This design was run with modified .lib files in place of the original ASAP7 PDK's. Gate delays, capacitances and power were changed (see the excerpt below), so these are not the results of the original ASAP7. The PDK's .lef, .gds and wire RC files are unchanged.

`config.mk`:
```
export PLATFORM = asap7
export DESIGN_NAME = vram_write_arbiter_flat
export DESIGN_NICKNAME = d
export VERILOG_FILES = /design/src/rtl/vram_write_arbiter_if.sv /design/src/rtl/vram_write_arbiter.sv /design/src/flat_wrapper.sv
export SDC_FILE = /design/constraint.sdc
export NUM_CORES = 1
export LEC_CHECK = 0
export ABC_AREA = 1
export BUFFER_PORTS_ARGS = -buffer_cell BUFx3_ASAP7_75t_R
export CAP_MARGIN = 5
export CORE_ASPECT_RATIO = 0.5
export CORE_UTILIZATION = 44
export CORNER = WC
export CTS_BUF_LIST = BUFx4_ASAP7_75t_R
export DETAILED_ROUTE_END_ITERATION = 7
export GPL_TIMING_DRIVEN = 0
export PLACE_DENSITY = 0.74
export SLEW_MARGIN = 20
export SYNTH_ARGS = -nofsm -noshare
export SYNTH_HDL_FRONTEND = slang
export SYNTH_SLANG_ARGS = --single-unit
export WC_NLDM_LIB_FILES = /design/modified/asap7sc7p5t_AO_RVT_SS_nldm_211120.lib /design/modified/asap7sc7p5t_INVBUF_RVT_SS_nldm_220122.lib /design/modified/asap7sc7p5t_OA_RVT_SS_nldm_211120.lib /design/modified/asap7sc7p5t_SIMPLE_RVT_SS_nldm_211120.lib /design/modified/asap7sc7p5t_SEQ_RVT_SS_nldm_220123.lib
```
`constraint.sdc`:
```
# times in ps, capacitances in fF
create_clock -name clk -period 600 [get_ports clk]
set_clock_uncertainty 20 [all_clocks]
set_input_delay 90 -clock clk [delete_from_list [all_inputs] [get_ports clk]]
set_output_delay 90 -clock clk [all_outputs]
set_load 3 [all_outputs]
```
`src/rtl/vram_write_arbiter_if.sv`:
```
// vram_write_arbiter_if: producer, video-fetch, RAM-port and status signals of the VRAM write arbiter.
// The master modport is the surrounding system; the slave modport is the arbiter itself.
interface vram_write_arbiter_if #(
    parameter int ADDR_W = 14,
    parameter int DATA_W = 16
);
    logic              wr_en_i;
    logic [ADDR_W-1:0] wr_addr_i;
    logic [DATA_W-1:0] wr_data_i;
    logic              vid_rd_en_i;
    logic [ADDR_W-1:0] vid_rd_addr_i;
    logic [DATA_W-1:0] vid_rd_data_o;
    logic              vid_rd_valid_o;
    logic [ADDR_W-1:0] ram_addr_o;
    logic              ram_wr_en_o;
    logic [DATA_W-1:0] ram_wr_data_o;
    logic [DATA_W-1:0] ram_rd_data_i;
    logic              busy_o;
    logic              overflow_o;
    logic [7:0]        drop_count_o;
    logic              clr_overflow_i;

    modport master (
        output wr_en_i, wr_addr_i, wr_data_i, vid_rd_en_i, vid_rd_addr_i, ram_rd_data_i, clr_overflow_i,
        input  vid_rd_data_o, vid_rd_valid_o, ram_addr_o, ram_wr_en_o, ram_wr_data_o, busy_o, overflow_o, drop_count_o
    );
    modport slave (
        input  wr_en_i, wr_addr_i, wr_data_i, vid_rd_en_i, vid_rd_addr_i, ram_rd_data_i, clr_overflow_i,
        output vid_rd_data_o, vid_rd_valid_o, ram_addr_o, ram_wr_en_o, ram_wr_data_o, busy_o, overflow_o, drop_count_o
    );
endinterface

```
`src/rtl/vram_write_arbiter.sv`:
```
// vram_write_arbiter: buffers producer writes in a FIFO and commits them to the single-port
// display RAM only on cycles the video scan-out leaves free; overflow is counted, never stalled.
module vram_write_arbiter #(
    parameter int ADDR_W = 14,
    parameter int DATA_W = 16,
    parameter int DEPTH  = 8
) (
    input logic                 clk,
    input logic                 reset_n_i,
    vram_write_arbiter_if.slave bus
);
    localparam int PW = $clog2(DEPTH);
    localparam logic [PW:0] FULL = (PW+1)'(DEPTH);
    logic [ADDR_W-1:0] r_addr [DEPTH];
    logic [DATA_W-1:0] r_data [DEPTH];
    logic [PW-1:0]     r_head, r_tail;
    logic [PW:0]       r_count;
    logic [7:0]        r_drops;
    logic              r_overflow, r_vid_valid;
    logic              w_pop, w_push, w_drop;

    // a pop frees the head slot this cycle, so a full FIFO can still take a word
    assign w_pop  = !bus.vid_rd_en_i && r_count != '0;
    assign w_push = bus.wr_en_i && (r_count != FULL || w_pop);
    assign w_drop = bus.wr_en_i && !w_push;

    assign bus.ram_addr_o     = bus.vid_rd_en_i ? bus.vid_rd_addr_i : r_addr[r_head];
    assign bus.ram_wr_en_o    = w_pop;
    assign bus.ram_wr_data_o  = r_data[r_head];
    assign bus.vid_rd_data_o  = bus.ram_rd_data_i;
    assign bus.vid_rd_valid_o = r_vid_valid;
    assign bus.busy_o         = r_count != '0;
    assign bus.overflow_o     = r_overflow;
    assign bus.drop_count_o   = r_drops;

    always_ff @(posedge clk) begin
        if (w_push) begin
            r_addr[r_tail] <= bus.wr_addr_i;
            r_data[r_tail] <= bus.wr_data_i;
        end
    end

    always_ff @(posedge clk or negedge reset_n_i) begin
        if (!reset_n_i) begin
            r_head      <= '0;
            r_tail      <= '0;
            r_count     <= '0;
            r_overflow  <= 1'b0;
            r_drops     <= '0;
            r_vid_valid <= 1'b0;
        end else begin
            r_head      <= r_head + PW'(w_pop);
            r_tail      <= r_tail + PW'(w_push);
            r_count     <= r_count + (PW+1)'(w_push) - (PW+1)'(w_pop);
            r_overflow  <= w_drop || (r_overflow && !bus.clr_overflow_i);
            // a drop in the same cycle as a clear leaves a count of one
            r_drops     <= bus.clr_overflow_i ? {7'd0, w_drop} : r_drops + 8'(w_drop && r_drops != 8'hFF);
            r_vid_valid <= bus.vid_rd_en_i;
        end
    end
endmodule

```
`src/flat_wrapper.sv`:
```
// flat-port wrapper written by rule: the top's interface ports become plain ports
module vram_write_arbiter_flat 
#(
    parameter int ADDR_W = 14,
    parameter int DATA_W = 16,
    parameter int DEPTH  = 8
)
  (clk, reset_n_i, bus_wr_en_i, bus_wr_addr_i, bus_wr_data_i, bus_vid_rd_en_i, bus_vid_rd_addr_i, bus_ram_rd_data_i, bus_clr_overflow_i, bus_vid_rd_data_o, bus_vid_rd_valid_o, bus_ram_addr_o, bus_ram_wr_en_o, bus_ram_wr_data_o, bus_busy_o, bus_overflow_o, bus_drop_count_o);
  vram_write_arbiter_if #(.ADDR_W(ADDR_W), .DATA_W(DATA_W)) bus_i ();
  input logic clk;
  input logic reset_n_i;
  input wire logic [$bits(bus_i.wr_en_i)-1:0] bus_wr_en_i;
  input wire logic [$bits(bus_i.wr_addr_i)-1:0] bus_wr_addr_i;
  input wire logic [$bits(bus_i.wr_data_i)-1:0] bus_wr_data_i;
  input wire logic [$bits(bus_i.vid_rd_en_i)-1:0] bus_vid_rd_en_i;
  input wire logic [$bits(bus_i.vid_rd_addr_i)-1:0] bus_vid_rd_addr_i;
  input wire logic [$bits(bus_i.ram_rd_data_i)-1:0] bus_ram_rd_data_i;
  input wire logic [$bits(bus_i.clr_overflow_i)-1:0] bus_clr_overflow_i;
  output wire logic [$bits(bus_i.vid_rd_data_o)-1:0] bus_vid_rd_data_o;
  output wire logic [$bits(bus_i.vid_rd_valid_o)-1:0] bus_vid_rd_valid_o;
  output wire logic [$bits(bus_i.ram_addr_o)-1:0] bus_ram_addr_o;
  output wire logic [$bits(bus_i.ram_wr_en_o)-1:0] bus_ram_wr_en_o;
  output wire logic [$bits(bus_i.ram_wr_data_o)-1:0] bus_ram_wr_data_o;
  output wire logic [$bits(bus_i.busy_o)-1:0] bus_busy_o;
  output wire logic [$bits(bus_i.overflow_o)-1:0] bus_overflow_o;
  output wire logic [$bits(bus_i.drop_count_o)-1:0] bus_drop_count_o;
  assign bus_i.wr_en_i = bus_wr_en_i;
  assign bus_i.wr_addr_i = bus_wr_addr_i;
  assign bus_i.wr_data_i = bus_wr_data_i;
  assign bus_i.vid_rd_en_i = bus_vid_rd_en_i;
  assign bus_i.vid_rd_addr_i = bus_vid_rd_addr_i;
  assign bus_i.ram_rd_data_i = bus_ram_rd_data_i;
  assign bus_i.clr_overflow_i = bus_clr_overflow_i;
  assign bus_vid_rd_data_o = bus_i.vid_rd_data_o;
  assign bus_vid_rd_valid_o = bus_i.vid_rd_valid_o;
  assign bus_ram_addr_o = bus_i.ram_addr_o;
  assign bus_ram_wr_en_o = bus_i.ram_wr_en_o;
  assign bus_ram_wr_data_o = bus_i.ram_wr_data_o;
  assign bus_busy_o = bus_i.busy_o;
  assign bus_overflow_o = bus_i.overflow_o;
  assign bus_drop_count_o = bus_i.drop_count_o;
  vram_write_arbiter #(.ADDR_W(ADDR_W), .DATA_W(DATA_W), .DEPTH(DEPTH)) u_core (.clk(clk), .reset_n_i(reset_n_i), .bus(bus_i));
endmodule
```
`asap7_excerpts/config.mk`:
```
# Excerpt of asap7/config.mk
# The design's config.mk overrides what is set with ?=.
export DONT_USE_CELLS          = *x1p*_ASAP7* *xp*_ASAP7*
export DONT_USE_CELLS          += SDF* ICG*
export MIN_ROUTING_LAYER       ?= M2
export MIN_CLK_ROUTING_LAYER   ?= M4
export MAX_ROUTING_LAYER       ?= M7
```
`asap7_excerpts/tech.lef`:
```
# Excerpt of asap7/lef/asap7_tech_1x_201209.lef
LAYER M1
  TYPE ROUTING ;
  DIRECTION VERTICAL ;
  PITCH 0.036 ;
  WIDTH 0.018 ;
END M1
LAYER M2
  TYPE ROUTING ;
  DIRECTION HORIZONTAL ;
  WIDTH 0.018 ;
  PITCH 0.045 0.036 ;
END M2
LAYER M3
  TYPE ROUTING ;
  DIRECTION VERTICAL ;
  PITCH 0.036 ;
  WIDTH 0.018 ;
END M3
LAYER M4
  TYPE ROUTING ;
  DIRECTION HORIZONTAL ;
  PITCH 0.048 ;
  WIDTH 0.024 ;
END M4
LAYER M5
  TYPE ROUTING ;
  DIRECTION VERTICAL ;
  PITCH 0.048 ;
  WIDTH 0.024 ;
END M5
LAYER M6
  TYPE ROUTING ;
  DIRECTION HORIZONTAL ;
  PITCH 0.064 ;
  WIDTH 0.032 ;
END M6
LAYER M7
  TYPE ROUTING ;
  DIRECTION VERTICAL ;
  PITCH 0.064 ;
  WIDTH 0.032 ;
  TYPE ROUTING ;
  DIRECTION VERTICAL ;
END M7
# Excerpt of asap7/lef/asap7sc7p5t_28_R_1x_220121a.lef
SITE asap7sc7p5t
  CLASS CORE ;
  SIZE 0.054 BY 0.270 ;
END asap7sc7p5t
```
`asap7_excerpts/setRC.tcl`:
```
# Excerpt of asap7/setRC.tcl
# Resistance in kohm and capacitance in fF, per um of wire. Final timing uses extracted values instead.
set_layer_rc -layer M2 -resistance 4.62311E-02 -capacitance 1.84542E-01
set_layer_rc -layer M3 -resistance 3.63251E-02 -capacitance 1.53955E-01
set_layer_rc -layer M4 -resistance 2.03083E-02 -capacitance 1.89434E-01
set_layer_rc -layer M5 -resistance 1.93005E-02 -capacitance 1.71593E-01
set_layer_rc -layer M6 -resistance 1.18619E-02 -capacitance 1.76146E-01
set_layer_rc -layer M7 -resistance 1.25311E-02 -capacitance 1.47030E-01
set_wire_rc -signal -resistance 3.23151E-02 -capacitance 1.73323E-01
set_wire_rc -clock -resistance 5.13971E-02 -capacitance 1.44549E-01
```
`asap7_excerpts/modified/cells.lib`:
```
/* modified .lib: these are not the original PDK's values */
/* An excerpt, not the whole library; the values are the modified ones that the flow read. It holds,
   for a selection of cell families, the type with the most instances after synthesis (run 1). Some
   cells of the worst setup path after synthesis (run 1) are included. Delay tables are given for
   some arcs of that path, cut to the rows and columns near its slews and loads. Of an arc's
   conditions, only those that set its delay on the path are kept. The other tables are samples, cut
   to their first index points. All files have the units and conditions of the first. Everything
   else is left out. */
/* /design/modified/asap7sc7p5t_AO_RVT_SS_nldm_211120.lib (modified) */
library (asap7sc7p5t_AO_RVT_SS_nldm_211120) {
  delay_model : table_lookup;
  capacitive_load_unit (1,ff);
  leakage_power_unit : "1pW";
  time_unit : "1ps";
  voltage_unit : "1V";
  input_threshold_pct_fall : 50;
  input_threshold_pct_rise : 50;
  nom_voltage : 0.63;
  output_threshold_pct_fall : 50;
  output_threshold_pct_rise : 50;
  slew_lower_threshold_pct_fall : 10;
  slew_lower_threshold_pct_rise : 10;
  slew_upper_threshold_pct_fall : 90;
  slew_upper_threshold_pct_rise : 90;
  lu_table_template (delay_template_7x7_x1) {
    variable_1 : input_net_transition;
    variable_2 : total_output_net_capacitance;
  }
  cell (AO21x1_ASAP7_75t_R) {
    area : 0.08748;
    leakage_power () {
      value : 2457.18;
    }
    pin (Y) {
      direction : output;
      function : "(A1 * A2) + (B)";
      max_capacitance : 46.08;
      timing () {
        related_pin : "A1";
        timing_sense : positive_unate;
        timing_type : combinational;
        cell_rise (delay_template_7x7_x1) {
          index_1 ("5, 10, 20");
          index_2 ("0.72, 1.44, 2.88");
          values ( \
            "25.7569, 31.2378, 41.3358", \
            "27.075, 32.5591, 42.6556", \
            "29.6243, 35.0726, 45.1725" \
          );
        }
      }
    }
    pin (A1) {
      direction : input;
      capacitance : 0.689438;
    }
    pin (A2) {
      direction : input;
      capacitance : 0.707858;
    }
    pin (B) {
      direction : input;
      capacitance : 0.709049;
    }
  }
}
/* /design/modified/asap7sc7p5t_INVBUF_RVT_SS_nldm_220122.lib (modified) */
library (asap7sc7p5t_INVBUF_RVT_SS_nldm_211120) {
  lu_table_template (delay_template_7x7_x1) {
    variable_1 : input_net_transition;
    variable_2 : total_output_net_capacitance;
  }
  cell (BUFx2_ASAP7_75t_R) {
    area : 0.0729;
    leakage_power () {
      value : 1640.73;
    }
    pin (Y) {
      direction : output;
      function : "A";
      max_capacitance : 92.16;
      timing () {
        related_pin : "A";
        timing_sense : positive_unate;
        timing_type : combinational;
        cell_rise (delay_template_7x7_x1) {
          index_1 ("5, 10");
          index_2 ("1.44, 2.88");
          values ( \
            "18.0613, 21.9816", \
            "19.4651, 23.4029" \
          );
        }
      }
    }
    pin (A) {
      direction : input;
      capacitance : 0.59767;
    }
  }
  cell (INVx1_ASAP7_75t_R) {
    area : 0.04374;
    leakage_power () {
      value : 721.301;
    }
    pin (Y) {
      direction : output;
      function : "!A";
      max_capacitance : 46.08;
      timing () {
        related_pin : "A";
        timing_sense : negative_unate;
        timing_type : combinational;
        cell_fall (delay_template_7x7_x1) {
          index_1 ("20, 40");
          index_2 ("1.44, 2.88, 5.76");
          values ( \
            "19.68, 27.6549, 43.57", \
            "26.8282, 36.3936, 52.2946" \
          );
        }
      }
    }
    pin (A) {
      direction : input;
      capacitance : 0.538252;
    }
  }
}
/* /design/modified/asap7sc7p5t_OA_RVT_SS_nldm_211120.lib (modified) */
library (asap7sc7p5t_OA_RVT_SS_nldm_211120) {
  lu_table_template (delay_template_7x7_x1) {
    variable_1 : input_net_transition;
    variable_2 : total_output_net_capacitance;
  }
  power_lut_template (power_template_7x7_x1) {
    variable_1 : input_transition_time;
    variable_2 : total_output_net_capacitance;
  }
  cell (OA21x2_ASAP7_75t_R) {
    area : 0.10206;
    leakage_power () {
      value : 2695.33;
    }
    pin (Y) {
      direction : output;
      function : "(A1 * B) + (A2 * B)";
      max_capacitance : 92.16;
      timing () {
        related_pin : "A1";
        timing_sense : positive_unate;
        timing_type : combinational;
        cell_rise (delay_template_7x7_x1) {
          index_1 ("5, 10, 20");
          index_2 ("1.44, 2.88");
          values ( \
            "31.4052, 37.4395", \
            "32.9975, 39.0401", \
            "36.5879, 42.6017" \
          );
        }
      }
      internal_power () {
        related_pin : "B";
        when : "(!A1 * A2)";
        rise_power (power_template_7x7_x1) {
          index_1 ("5, 10");
          index_2 ("1.44, 2.88");
          values ( \
            "0.125265, 0.130768", \
            "0.123512, 0.128821" \
          );
        }
      }
    }
    pin (A1) {
      direction : input;
      capacitance : 0.707947;
    }
    pin (A2) {
      direction : input;
      capacitance : 0.749235;
    }
    pin (B) {
      direction : input;
      capacitance : 0.733619;
    }
  }
}
/* /design/modified/asap7sc7p5t_SIMPLE_RVT_SS_nldm_211120.lib (modified) */
library (asap7sc7p5t_SIMPLE_RVT_SS_nldm_211120) {
  lu_table_template (delay_template_7x7_x1) {
    variable_1 : input_net_transition;
    variable_2 : total_output_net_capacitance;
  }
  power_lut_template (power_template_7x7_x1) {
    variable_1 : input_transition_time;
    variable_2 : total_output_net_capacitance;
  }
  cell (AND3x1_ASAP7_75t_R) {
    area : 0.08748;
    leakage_power () {
      value : 2110.92;
    }
    pin (Y) {
      direction : output;
      function : "(A * B * C)";
      max_capacitance : 46.08;
      timing () {
        related_pin : "A";
        timing_sense : positive_unate;
        timing_type : combinational;
        cell_rise (delay_template_7x7_x1) {
          index_1 ("5, 10");
          index_2 ("0.72, 1.44, 2.88");
          values ( \
            "30.0976, 35.5728, 45.0714", \
            "31.2337, 36.6766, 46.2024" \
          );
        }
      }
    }
    pin (A) {
      direction : input;
      capacitance : 0.674862;
    }
    pin (B) {
      direction : input;
      capacitance : 0.628694;
    }
    pin (C) {
      direction : input;
      capacitance : 0.627722;
    }
  }
  cell (FAx1_ASAP7_75t_R) {
    area : 0.20412;
    leakage_power () {
      value : 2701.63;
    }
    pin (CON) {
      direction : output;
      function : "(!A * !B) + (!A * !CI) + (!B * !CI)";
      max_capacitance : 46.08;
      timing () {
        related_pin : "B";
        timing_sense : negative_unate;
        timing_type : combinational;
        when : "(!A * CI)";
        cell_rise (delay_template_7x7_x1) {
          index_1 ("20, 40");
          index_2 ("0.72, 1.44, 2.88");
          values ( \
            "30.3331, 38.5645, 54.8529", \
            "35.4912, 43.7178, 59.7783" \
          );
        }
      }
    }
    pin (SN) {
      direction : output;
      function : "(A * B * !CI) + (A * !B * CI) + (!A * B * CI) + (!A * !B * !CI)";
      max_capacitance : 46.08;
    }
    pin (A) {
      direction : input;
      capacitance : 2.00089;
    }
    pin (B) {
      direction : input;
      capacitance : 2.18933;
    }
    pin (CI) {
      direction : input;
      capacitance : 1.66136;
    }
  }
  cell (NAND2x1_ASAP7_75t_R) {
    area : 0.08748;
    leakage_power () {
      value : 1081.09;
    }
    pin (Y) {
      direction : output;
      function : "(!A) + (!B)";
      max_capacitance : 46.08;
      timing () {
        related_pin : "A";
        timing_sense : negative_unate;
        timing_type : combinational;
        cell_rise (delay_template_7x7_x1) {
          index_1 ("10, 20, 40, 80, 160");
          index_2 ("0.72, 1.44, 2.88, 5.76");
          values ( \
            "12.9009, 16.6184, 23.8647, 38.1131", \
            "15.6481, 19.343, 26.5896, 40.9137", \
            "20.8264, 25.058, 32.4304, 46.4717", \
            "28.1198, 33.8953, 43.3689, 58.2795", \
            "38.2002, 46.1241, 59.006, 79.2384" \
          );
        }
      }
      internal_power () {
        related_pin : "B";
        rise_power (power_template_7x7_x1) {
          index_1 ("5, 10");
          index_2 ("0.72, 1.44, 2.88");
          values ( \
            "0.150189, 0.154887, 0.158304", \
            "0.144021, 0.149903, 0.153977" \
          );
        }
      }
    }
    pin (A) {
      direction : input;
      capacitance : 0.952646;
    }
    pin (B) {
      direction : input;
      capacitance : 0.952177;
    }
  }
  cell (NOR2x1_ASAP7_75t_R) {
    area : 0.08748;
    leakage_power () {
      value : 2421.03;
    }
    pin (Y) {
      direction : output;
      function : "(!A * !B)";
      max_capacitance : 46.08;
      timing () {
        related_pin : "A";
        timing_sense : negative_unate;
        timing_type : combinational;
        cell_rise (delay_template_7x7_x1) {
          index_1 ("5, 10, 20");
          index_2 ("0.72, 1.44, 2.88");
          values ( \
            "15.1997, 20.2683, 30.2949", \
            "16.9787, 22.0849, 32.1527", \
            "20.0584, 25.2028, 35.3318" \
          );
        }
      }
    }
    pin (A) {
      direction : input;
      capacitance : 0.987215;
    }
    pin (B) {
      direction : input;
      capacitance : 1.00344;
    }
  }
  cell (OR3x1_ASAP7_75t_R) {
    area : 0.08748;
    leakage_power () {
      value : 1321.91;
    }
    pin (Y) {
      direction : output;
      function : "(A) + (B) + (C)";
      max_capacitance : 46.08;
      timing () {
        related_pin : "A";
        timing_sense : positive_unate;
        timing_type : combinational;
        cell_rise (delay_template_7x7_x1) {
          index_1 ("5, 10, 20");
          index_2 ("0.72, 1.44, 2.88");
          values ( \
            "13.8606, 17.3719, 24.1005", \
            "15.1171, 18.6458, 25.406", \
            "17.623, 21.1329, 27.8163" \
          );
        }
      }
    }
    pin (A) {
      direction : input;
      capacitance : 0.637048;
    }
    pin (B) {
      direction : input;
      capacitance : 0.592647;
    }
    pin (C) {
      direction : input;
      capacitance : 0.593252;
    }
  }
  cell (TIEHIx1_ASAP7_75t_R) {
    area : 0.04374;
    leakage_power () {
      value : 1.02695;
    }
    pin (H) {
      direction : output;
      function : "1";
    }
  }
  cell (XOR2x2_ASAP7_75t_R) {
    area : 0.16038;
    leakage_power () {
      value : 5891.84;
    }
    pin (Y) {
      direction : output;
      function : "(A * !B) + (!A * B)";
      max_capacitance : 92.16;
      timing () {
        related_pin : "A";
        timing_sense : negative_unate;
        timing_type : combinational;
        when : "B";
        cell_fall (delay_template_7x7_x1) {
          index_1 ("40, 80");
          index_2 ("1.44, 2.88");
          values ( \
            "51.8141, 56.6122", \
            "59.6325, 64.4271" \
          );
        }
      }
    }
    pin (A) {
      direction : input;
      capacitance : 0.881145;
    }
    pin (B) {
      direction : input;
      capacitance : 0.937202;
    }
  }
}
/* /design/modified/asap7sc7p5t_SEQ_RVT_SS_nldm_220123.lib (modified) */
library (asap7sc7p5t_SEQ_RVT_SS_nldm_220123) {
  lu_table_template (delay_template_7x7) {
    variable_1 : input_net_transition;
    variable_2 : total_output_net_capacitance;
  }
  power_lut_template (passive_power_template_7x1) {
    variable_1 : input_transition_time;
  }
  cell (DFFASRHQNx1_ASAP7_75t_R) {
    area : 0.37908;
    pin (QN) {
      direction : output;
      function : "IQN";
      max_capacitance : 46.08;
      timing () {
        related_pin : "CLK";
        timing_sense : non_unate;
        timing_type : rising_edge;
        cell_fall (delay_template_7x7) {
          index_1 ("5, 10, 20");
          index_2 ("2.88, 5.76");
          values ( \
            "103.894, 124.444", \
            "105.75, 126.286", \
            "109.433, 129.978" \
          );
        }
      }
    }
    pin (CLK) {
      direction : input;
      capacitance : 0.429642;
    }
    pin (D) {
      direction : input;
      capacitance : 0.522533;
    }
    pin (RESETN) {
      direction : input;
      capacitance : 0.696985;
    }
    pin (SETN) {
      direction : input;
      capacitance : 1.01615;
    }
    ff (IQN,IQNN) {
      clear : "!SETN";
      clocked_on : "CLK";
      next_state : "!D";
      preset : "!RESETN";
    }
  }
  cell (DFFHQNx1_ASAP7_75t_R) {
    area : 0.2916;
    leakage_power () {
      value : 5635.35;
    }
    pin (QN) {
      direction : output;
      function : "IQN";
      max_capacitance : 46.08;
    }
    pin (CLK) {
      direction : input;
      capacitance : 0.442172;
      internal_power () {
        when : "(!D * !QN)";
        fall_power (passive_power_template_7x1) {
          index_1 ("5, 10, 20");
          values ( \
            "0.401659, 0.399787, 0.396141" \
          );
        }
      }
    }
    pin (D) {
      direction : input;
      capacitance : 0.519479;
    }
    ff (IQN,IQNN) {
      clocked_on : "CLK";
      next_state : "!D";
    }
  }
}
```
Results with the modified .lib:
Use of the excerpt's cells after synthesis (run 1)
Cells by type: NAND2x1 (number 307, area of all instances 26.856 um^2); AO21x1 (number 260, area of all instances 22.745 um^2); OA21x2 (number 241, area of all instances 24.596 um^2); DFFHQNx1 (number 240, area of all instances 69.984 um^2); BUFx2 (number 91, area of all instances 6.634 um^2); INVx1 (number 32, area of all instances 1.400 um^2); DFFASRHQNx1 (number 20, area of all instances 7.582 um^2); OR3x1 (number 11, area of all instances 0.962 um^2); XOR2x2 (number 10, area of all instances 1.604 um^2); NOR2x1 (number 5, area of all instances 0.437 um^2); FAx1 (number 1, area of all instances 0.204 um^2); AND3x1 (number 1, area of all instances 0.087 um^2); TIEHIx1 (number 1, area of all instances 0.044 um^2); types not in the excerpt (15) (number 137, area of all instances 19.391 um^2); all cells (number 1357, area of all instances 182.527 um^2).

Worst setup path after synthesis (run 1), arc by arc
OpenSTA, ideal clock, no wires.

Kind: reg2reg. Clock arrival at the launching flip-flop: 0.0 ps.

Arcs: DFFASRHQNx1 (timing arc CLK->QN, edge in and out rise->fall, input slew 0.0 ps, fanout 5, load capacitance 5.49 fF, cell delay 120.7 ps); NAND2x1 (timing arc A->Y, edge in and out fall->rise, input slew 84.5 ps, fanout 1, load capacitance 0.54 fF, cell delay 27.2 ps); INVx1 (timing arc A->Y, edge in and out rise->fall, input slew 28.4 ps, fanout 2, load capacitance 1.63 fF, cell delay 23.8 ps); NAND2x1 (timing arc A->Y, edge in and out fall->rise, input slew 26.0 ps, fanout 2, load capacitance 3.95 fF, cell delay 33.6 ps); NAND2x1 (timing arc B->Y, edge in and out rise->fall, input slew 52.0 ps, fanout 4, load capacitance 3.43 fF, cell delay 27.9 ps); XOR2x2 (timing arc A->Y, edge in and out fall->rise, input slew 35.0 ps, fanout 3, load capacitance 3.01 fF, cell delay 67.4 ps); NAND2x1 (timing arc B->Y, edge in and out rise->fall, input slew 34.2 ps, fanout 1, load capacitance 2.19 fF, cell delay 19.3 ps); FAx1 (timing arc B->CON, edge in and out fall->rise, input slew 24.8 ps, fanout 1, load capacitance 0.81 fF, cell delay 32.7 ps); XOR2x2 (timing arc A->Y, edge in and out rise->fall, input slew 53.4 ps, fanout 1, load capacitance 0.88 fF, cell delay 52.6 ps); XOR2x2 (timing arc A->Y, edge in and out fall->rise, input slew 18.7 ps, fanout 1, load capacitance 0.52 fF, cell delay 51.2 ps).

Arrival: 456.2 ps. Data required time: 545.3 ps. Path slack: 89.1 ps.

Results with the modified .lib:
==> run_results.csv, run 1 <==
group,metric,value,unit
outcome,status,"complete, no violations",
clocking,cts_max_path_buffers,3,
layout,antennaDiodeCount,0,
yosys,ys_seq_area_share,42.5,%
yosys,synthTopCellsByCount,"NAND2x1 (307), AO21x1 (260), OA21x2 (241), DFFHQNx1 (240), BUFx2 (91)",
global_route,grt_pass1_vias,11435,
yosys,synth.avg_cell_area,0.135,µm²
drt,drt_iter0_drc,260,
yosys,synth_top_flop_cell,"DFFHQNx1",
clocking,clkLatencyLatePin,102,ps
power_and_ir_drop,peakVddDrop,3910,µV
floorplanning,row_count,53,
drt,drt-wirelength-per-cell,2.46,µm
floorplanning,ios,123,
yosys,async_flop_share,7.69,%
drt,routed_wl,4100,µm
setup_path,cpPeakStageDelay,88,ps
setup_path,startpoint_type,"register",
timing,slew_headroom,40.8,%
clocking,cts.sinks,260,
floorplanning,core,411,µm²
timing,final.setup.worst_slack,6.64,ps
place,dp.cells,1585,
clocking,cts_tree,"done",
setup_path,end_kind,"primary output",
drt,drt_pass1_iterations,4,
global_route,grt_pass1_wl,6140,µm
clocking,htree_levels,2,
yosys,synth.area.top_cells,"DFFHQNx1 (38%), NAND2x1 (15%), OA21x2 (13%), AO21x1 (12%), DFFASRHQNx1 (4.2%)",
clocking,cts-root-buf,"BUFx4",
drt,ant_nets,0,
timing,worstMarginPinSlew,189,ps
power_and_ir_drop,leakage,3.02,µW
layout,fin_nets,1569,
layout,instances_no_fill,1665,
timing,max_freq,1.69,GHz
drt,vias,12498,
yosys,synth_top_area_share,38.3,%
global_route,grt_overflow,0,
timing,drv_slew,0,
setup_path,worstPathRequired,490,ps
worst_hold_path,hp-class,"input pin to register",
floorplanning,initial_core_util,44.4,%
layout,drive_above_1_share,35.7,%
yosys,syn_area,183,µm²
setup_path,worst_ep_arrival_time,483,ps
power_and_ir_drop,cellPowerDensity,11300,nW/µm²
clocking,cts_made_buffers,38,
yosys,synth.most_common_cell,"NAND2x1",
yosys,synth_largest_area_cell,"DFFHQNx1",
clocking,clk_pin_slew_worst_paths,25,ps
setup_path,critical_path_peak_fanout,10,
setup_path,critPathKind,"register to primary output",
setup_path,crit_slowest_cell,"DFFASRHQNx1",
timing,post-route-period-util,98.9,%
yosys,ys_ff_latch,260,
timing,final-setup-viol-count,0,
yosys,syn_inst,1357,
drt,drc,0,
floorplanning,dieArea,505,µm²
place,preCtsSetupSlack,71.9,ps
place,hpwl,2840,µm
global_route,groute.usage.overall,9.70,%
drt,drt-vias-per-instance,7.51,
timing,hold_viol,0,
global_route,grt_max_degree,21,
job,maxCapViolations,0,
yosys,synth_warnings,1,
yosys,ys_types,28,
timing,rsz0062_at_grt,"yes",
floorplanning,die_w,30.8,µm
place,portBuffers,76,
floorplanning,dieHeight,16.4,µm
layout,syn2layout_area_growth,9.86,%
setup_path,crit_chain,"BUFx3, BUFx2, BUFx2, AO21x1, AO21x1, NAND3x1, NAND3x1, NAND2x1, BUFx3",
place,finalWeightedCongestion,0.567,
timing,period_needed,593,ps
[metrics by stage]
| step | utilization, % | instance area, µm² | hold slack [ps] | setup TNS (ps) | power (µW) |
|---|---|---|---|---|---|
| after global placement | 47.2 | 194 | 71.9 | 0 | 2010 |
| after floorplan | - | 183 | 41.8 | 0 | 1820 |
| final | 48.8 | 201 | 14.7 | 0 | 2260 |
| after global routing | 48.8 | 201 | 7.75 | -45.3 | 2330 |
| after detailed placement | 47.2 | 194 | 71.8 | 0 | 2010 |
| after CTS | 48.7 | 200 | 2.88 | 0 | 2250 |
[layout make-up]
class | instances | area [µm²]
buffer | 150 | 15.2
clock buffer | 39 | 3.98
clock inverter | 30 | 1.55
fill | 2124 | 211
inverter | 34 | 1.55
multi-input combinational | 912 | 88.5
sequential | 260 | 77.6
tap | 133 | 3.88
tie | 20 | 0.875
timing repair buffer | 87 | 7.46
[worst max-delay path: cells and delay by family (launching register included)]
kind            cells  cell delay [ps]
simple gates        3               62
flops               1               88
compound gates      2               88
buf+inv             4              137
[final timing paths]
path | start | endpoint | slack (ps) | depth (start not counted)
min | bus_wr_data_i[14] | u_core.r_data[1][14]$_DFFE_PP_ | 15 | 2
max in group asynchronous | reset_n_i | u_core.r_head[0]$_DFF_PN0_ | 507 | 4
min reg2reg | u_core.r_addr[3][8]$_DFFE_PP_ | u_core.r_addr[3][8]$_DFFE_PP_ | 75 | 2
min in group asynchronous | reset_n_i | u_core.bus.drop_count_o[5]$_DFF_PN0_ | 19 | 4
max reg2reg | u_core.r_count[1]$_DFF_PN0_ | u_core.r_count[2]$_DFF_PN0_ | 79 | 9
max | u_core.r_head[0]$_DFF_PN0_ | bus_ram_addr_o[5] | 7 | 9
[what timing repair did]
action | in CTS | in global routing
gates resized for setup | 8 | 12
setup buffers | 2 | 0
hold buffers | 8 | 1
setup endpoints to repair | 30 | 30
hold endpoints to repair | 22 | 7
[layer usage]
layer  GRT usage [%]  vias up  share of wire [%]  routed length [µm]
M7                 0        -                  0                   0
M6                 0        0                  0                   0
M5              2.00        2                3.1                 127
M4              3.00      155                 10                 427
M3              19.2      660                 46                1890
M2              23.0     6915                 40                1660
M1                 -     4766                  -                   -
[flip-flops by register name (all words and copies together) (netlist names)]
register / flops
u_core.bus.vid_rd_valid_o: 1
u_core.r_count: 4
u_core.r_addr: 112
u_core.r_tail: 3
u_core.bus.overflow_o: 1
u_core.r_data: 128
u_core.bus.drop_count_o: 8
u_core.r_head: 3
[kinds of logic (layout without fill, tap and decap cells)]
| family | count (synthesis) | in the layout | share of synthesized area [%] |
|---|---|---|---|
| other | 1 | 20 | 0.0240 |
| DFF | 260 | 260 | 42.5 |
| adders and majority gates | 1 | 1 | 0.112 |
| AOI/OAI and AO/OA | 527 | 527 | 27.6 |
| buffers and inverters | 184 | 340 | 8.99 |
| xor gates and xnor gates | 11 | 11 | 0.967 |
| and+or+nand+nor | 373 | 373 | 19.8 |
[placed cells by master, fill, tap and decap left out, types with 20 or more instances in the layout]
cell type / instances
AO21x1: 260
BUFx2: 84
BUFx3: 109
BUFx4: 40
BUFx4f: 25
DFFASRHQNx1: 20
DFFHQNx1: 240
INVx1: 50
NAND2x1: 307
NAND3x1: 43
OA21x2: 241
TIEHIx1: 20
[power breakdown]
group / internal (µW) / switching [µW] / total, µW
sequential: 655 / 138 / 794
combinational: 604 / 621 / 1230
clock: 89.9 / 147 / 237
Power figures use the tool's default switching activity.
==> run 2: changes to the inputs <==
--- a/config.mk
+++ b/config.mk
@@ -15,6 +15,7 @@
 export DETAILED_ROUTE_END_ITERATION = 7
 export GPL_TIMING_DRIVEN = 0
 export PLACE_DENSITY = 0.74
+export REMOVE_ABC_BUFFERS = 1
 export SLEW_MARGIN = 20
 export SYNTH_ARGS = -nofsm -noshare
 export SYNTH_HDL_FRONTEND = slang
Results with the modified .lib:
==> run 2 against run 1 <==
Effect of this change:
- the flow now finishes with violations (hold timing, setup timing)
- final area grew 4.5%
- first-iteration DRC count down 9.2%
- sequential cell count unchanged
- sequential share of layout area decreased by 1.7 points
- clock power decreased by 3%
- critical path depth is 6 higher
- register-to-register slack got worse by 21 ps
- utilization increased by 2.2 points
- combinational power grew 12%
- worst hold slack got worse by 18 ps
- sequential power about the same
- wire length shrank 10%
- critical path type unchanged
- critical endpoint is now bus_ram_addr_o[12]
- largest power group unchanged
==> run_results.csv, run 2 (synthesis results as in run 1) <==
group,metric,value,unit
floorplanning,ios,123,
floorplanning,core,411,µm²
setup_path,end_kind,"primary output",
clocking,clkLatencyLatePin,101,ps
layout,top_register,"u_core.r_data",
global_route,grt_pass1_wl,5770,µm
outcome,violations,"hold timing, setup timing",
drt,routed_wl,3670,µm
layout,syn2layout_area_growth,14.8,%
clocking,cts_made_buffers,39,
timing,final.hold.worst_slack,-2.89,ps
layout,final_common_cell,"NAND2x1",
layout,largest_register_ffs,128,
setup_path,rr_worst_depth,10,
clocking,cts_max_path_buffers,3,
place,preCtsSetupSlack,-91.4,ps
floorplanning,row_count,53,
drt,drt_iter0_drc,236,
timing,final-setup-viol-count,28,
drt,drt-wirelength-per-cell,2.19,µm
setup_path,worst_ep_arrival_time,524,ps
place,portBuffers,90,
setup_path,cpPeakStageDelay,83,ps
timing,worstMarginPinSlew,191,ps
power_and_ir_drop,p_sw_share,38.3,%
worst_hold_path,hp-class,"input pin to register",
power_and_ir_drop,power_frac_seq,33.1,%
drt,ant_nets,0,
layout,multiInputGateArea,88.5,µm²
power_and_ir_drop,p_clk_share,9.6,%
timing,max_freq,1.58,GHz
power_and_ir_drop,cellPowerDensity,11500,nW/µm²
layout,final_cell_mix,"NAND2x1 (307), AO21x1 (260), OA21x2 (241), DFFHQNx1 (240), BUFx3 (108)",
worst_hold_path,whs_path_depth,1,
place,finalWeightedCongestion,0.526,
layout,fin_nets,1586,
floorplanning,dieHeight,16.4,µm
global_route,grt_max_degree,25,
drt,drt-vias-per-instance,7.50,
setup_path,crit_top_cell,"BUFx12f",
power_and_ir_drop,comb_power_share,57.4,%
setup_path,crit_chain,"BUFx5, BUFx12f, BUFx12f, BUFx12f, INVx8, BUFx12f, BUFx16f, BUFx12f, BUFx4f, AO21x1, AO21x1, NAND3x1, NAND2x1, OAI21x1, BUFx3",
setup_path,crit_slowest_cell,"DFFASRHQNx1",
drt,drc,0,
floorplanning,initial_core_util,44.4,%
setup_path,reg2reg_slack,58,ps
timing,hold_viol,1,
outcome,status,"complete, but fails checks",
global_route,grt_overflow,0,
setup_path,critical_path_peak_fanout,8,
timing,final.setup.worst_slack,-34.2,ps
layout,drive_above_1_share,36.6,%
layout,nFillCells,1799,
power_and_ir_drop,total_power,2400,µW
job,maxCapViolations,0,
layout,antennaDiodeCount,0,
setup_path,startpoint_type,"register",
clocking,clk_pin_slew_worst_paths,22,ps
global_route,groute.usage.overall,8.65,%
setup_path,critPathKind,"register to primary output",
layout,seqCellArea,77.6,µm²
power_and_ir_drop,p_sw,921,µW
timing,period_needed,634,ps
clocking,cts.sinks,260,
timing,rsz0062_at_grt,"yes",
clocking,htree_levels,2,
clocking,cts-root-buf,"BUFx4",
clocking,cts_tree,"done",
floorplanning,die_w,30.8,µm
timing,post-route-period-util,106,%
drt,drt_pass1_iterations,4,
floorplanning,dieArea,505,µm²
global_route,grt_pass1_vias,11738,
power_and_ir_drop,p_int,1480,µW
power_and_ir_drop,peakVddDrop,3590,µV
timing,slew_headroom,40.4,%
timing,drv_slew,0,
setup_path,worstPathRequired,490,ps
place,hpwl,2570,µm
power_and_ir_drop,leakage,3.22,µW
drt,vias,12563,
==> run 2: changes by cell type in the layout (fill, tap and decap cells not counted), sizes merged <==
cell	change
BUF	+16
INV	-5
==> run 2: critical path: cells and delay by family (launching register included) <==
family / cells / cell delay (ps)
compound gates: 3 / 92
buf+inv: 10 / 200
flops: 1 / 83
simple gates: 2 / 38
==> run 2: repair_timing <==
action,4_1_cts,5_1_grt
resized for setup,69,29
cloned,3,2
setup buffers,31,12
hold buffers,4,2
setup endpoints to repair,30,30
pin swaps,22,27
hold endpoints to repair,22,13
==> run 2: power groups by stage <==
stage / sequential, µW / combinational (µW) / clock, µW
detailed placement: 806 / 1240 / 0
finish: 794 / 1380 / 230
CTS: 794 / 1350 / 232
global route: 805 / 1430 / 247
floorplan: 847 / 945 / 0
global placement: 855 / 996 / 0
==> run 2: worst paths after layout <==
path / startpoint / end
worst max-delay path: u_core.r_head[0]$_DFF_PN0_ / bus_ram_addr_o[12]
worst min-delay path: bus_vid_rd_en_i / u_core.bus.vid_rd_valid_o$_DFF_PN0_
worst max register to register: u_core.r_count[0]$_DFF_PN0_ / u_core.r_data[7][4]$_DFFE_PP_
worst min register to register: u_core.bus.drop_count_o[7]$_DFF_PN0_ / u_core.bus.drop_count_o[7]$_DFF_PN0_
max in group asynchronous: reset_n_i / u_core.bus.drop_count_o[0]$_DFF_PN0_
min in group asynchronous: reset_n_i / u_core.r_count[3]$_DFF_PN0_
==> run 2: per-stage QoR <==
step           cells  setup TNS, ps  cell area, µm²  util [%]  hold WS [ps]
2_1_floorplan   1226         -54550             168         -          41.8
3_3_place_gp    1449        -106133             180      43.8          71.7
3_5_place_dp    1560          -1038             195      47.5          72.4
4_1_cts         1661          -1056             207      50.4         -5.24
5_1_grt         1676          -1210             209      51.0         -10.1
6_report        1676           -596             209      51.0         -2.89
==> run 2: metal layers <==
layer  up-vias  wire (µm)  track usage [%]  share of wire (%)
M7           -          0                0                  0
M6           0         10            0.206               0.27
M5          14        166             2.53                4.5
M4         156        321             1.66                8.7
M3         713       1780             17.9                 48
M2        6886       1390             19.8                 38
M1        4794          -                -                  -
==> run 2: area by class of cell <==
cell class	count	area share (%)
sequential	260	37.0
multi-input combinational	912	42.2
clock buffer	39	1.90
tie	20	0.418
tap	133	1.85
clock inverter	25	0.640
inverter	34	0.835
timing repair buffer	253	15.1
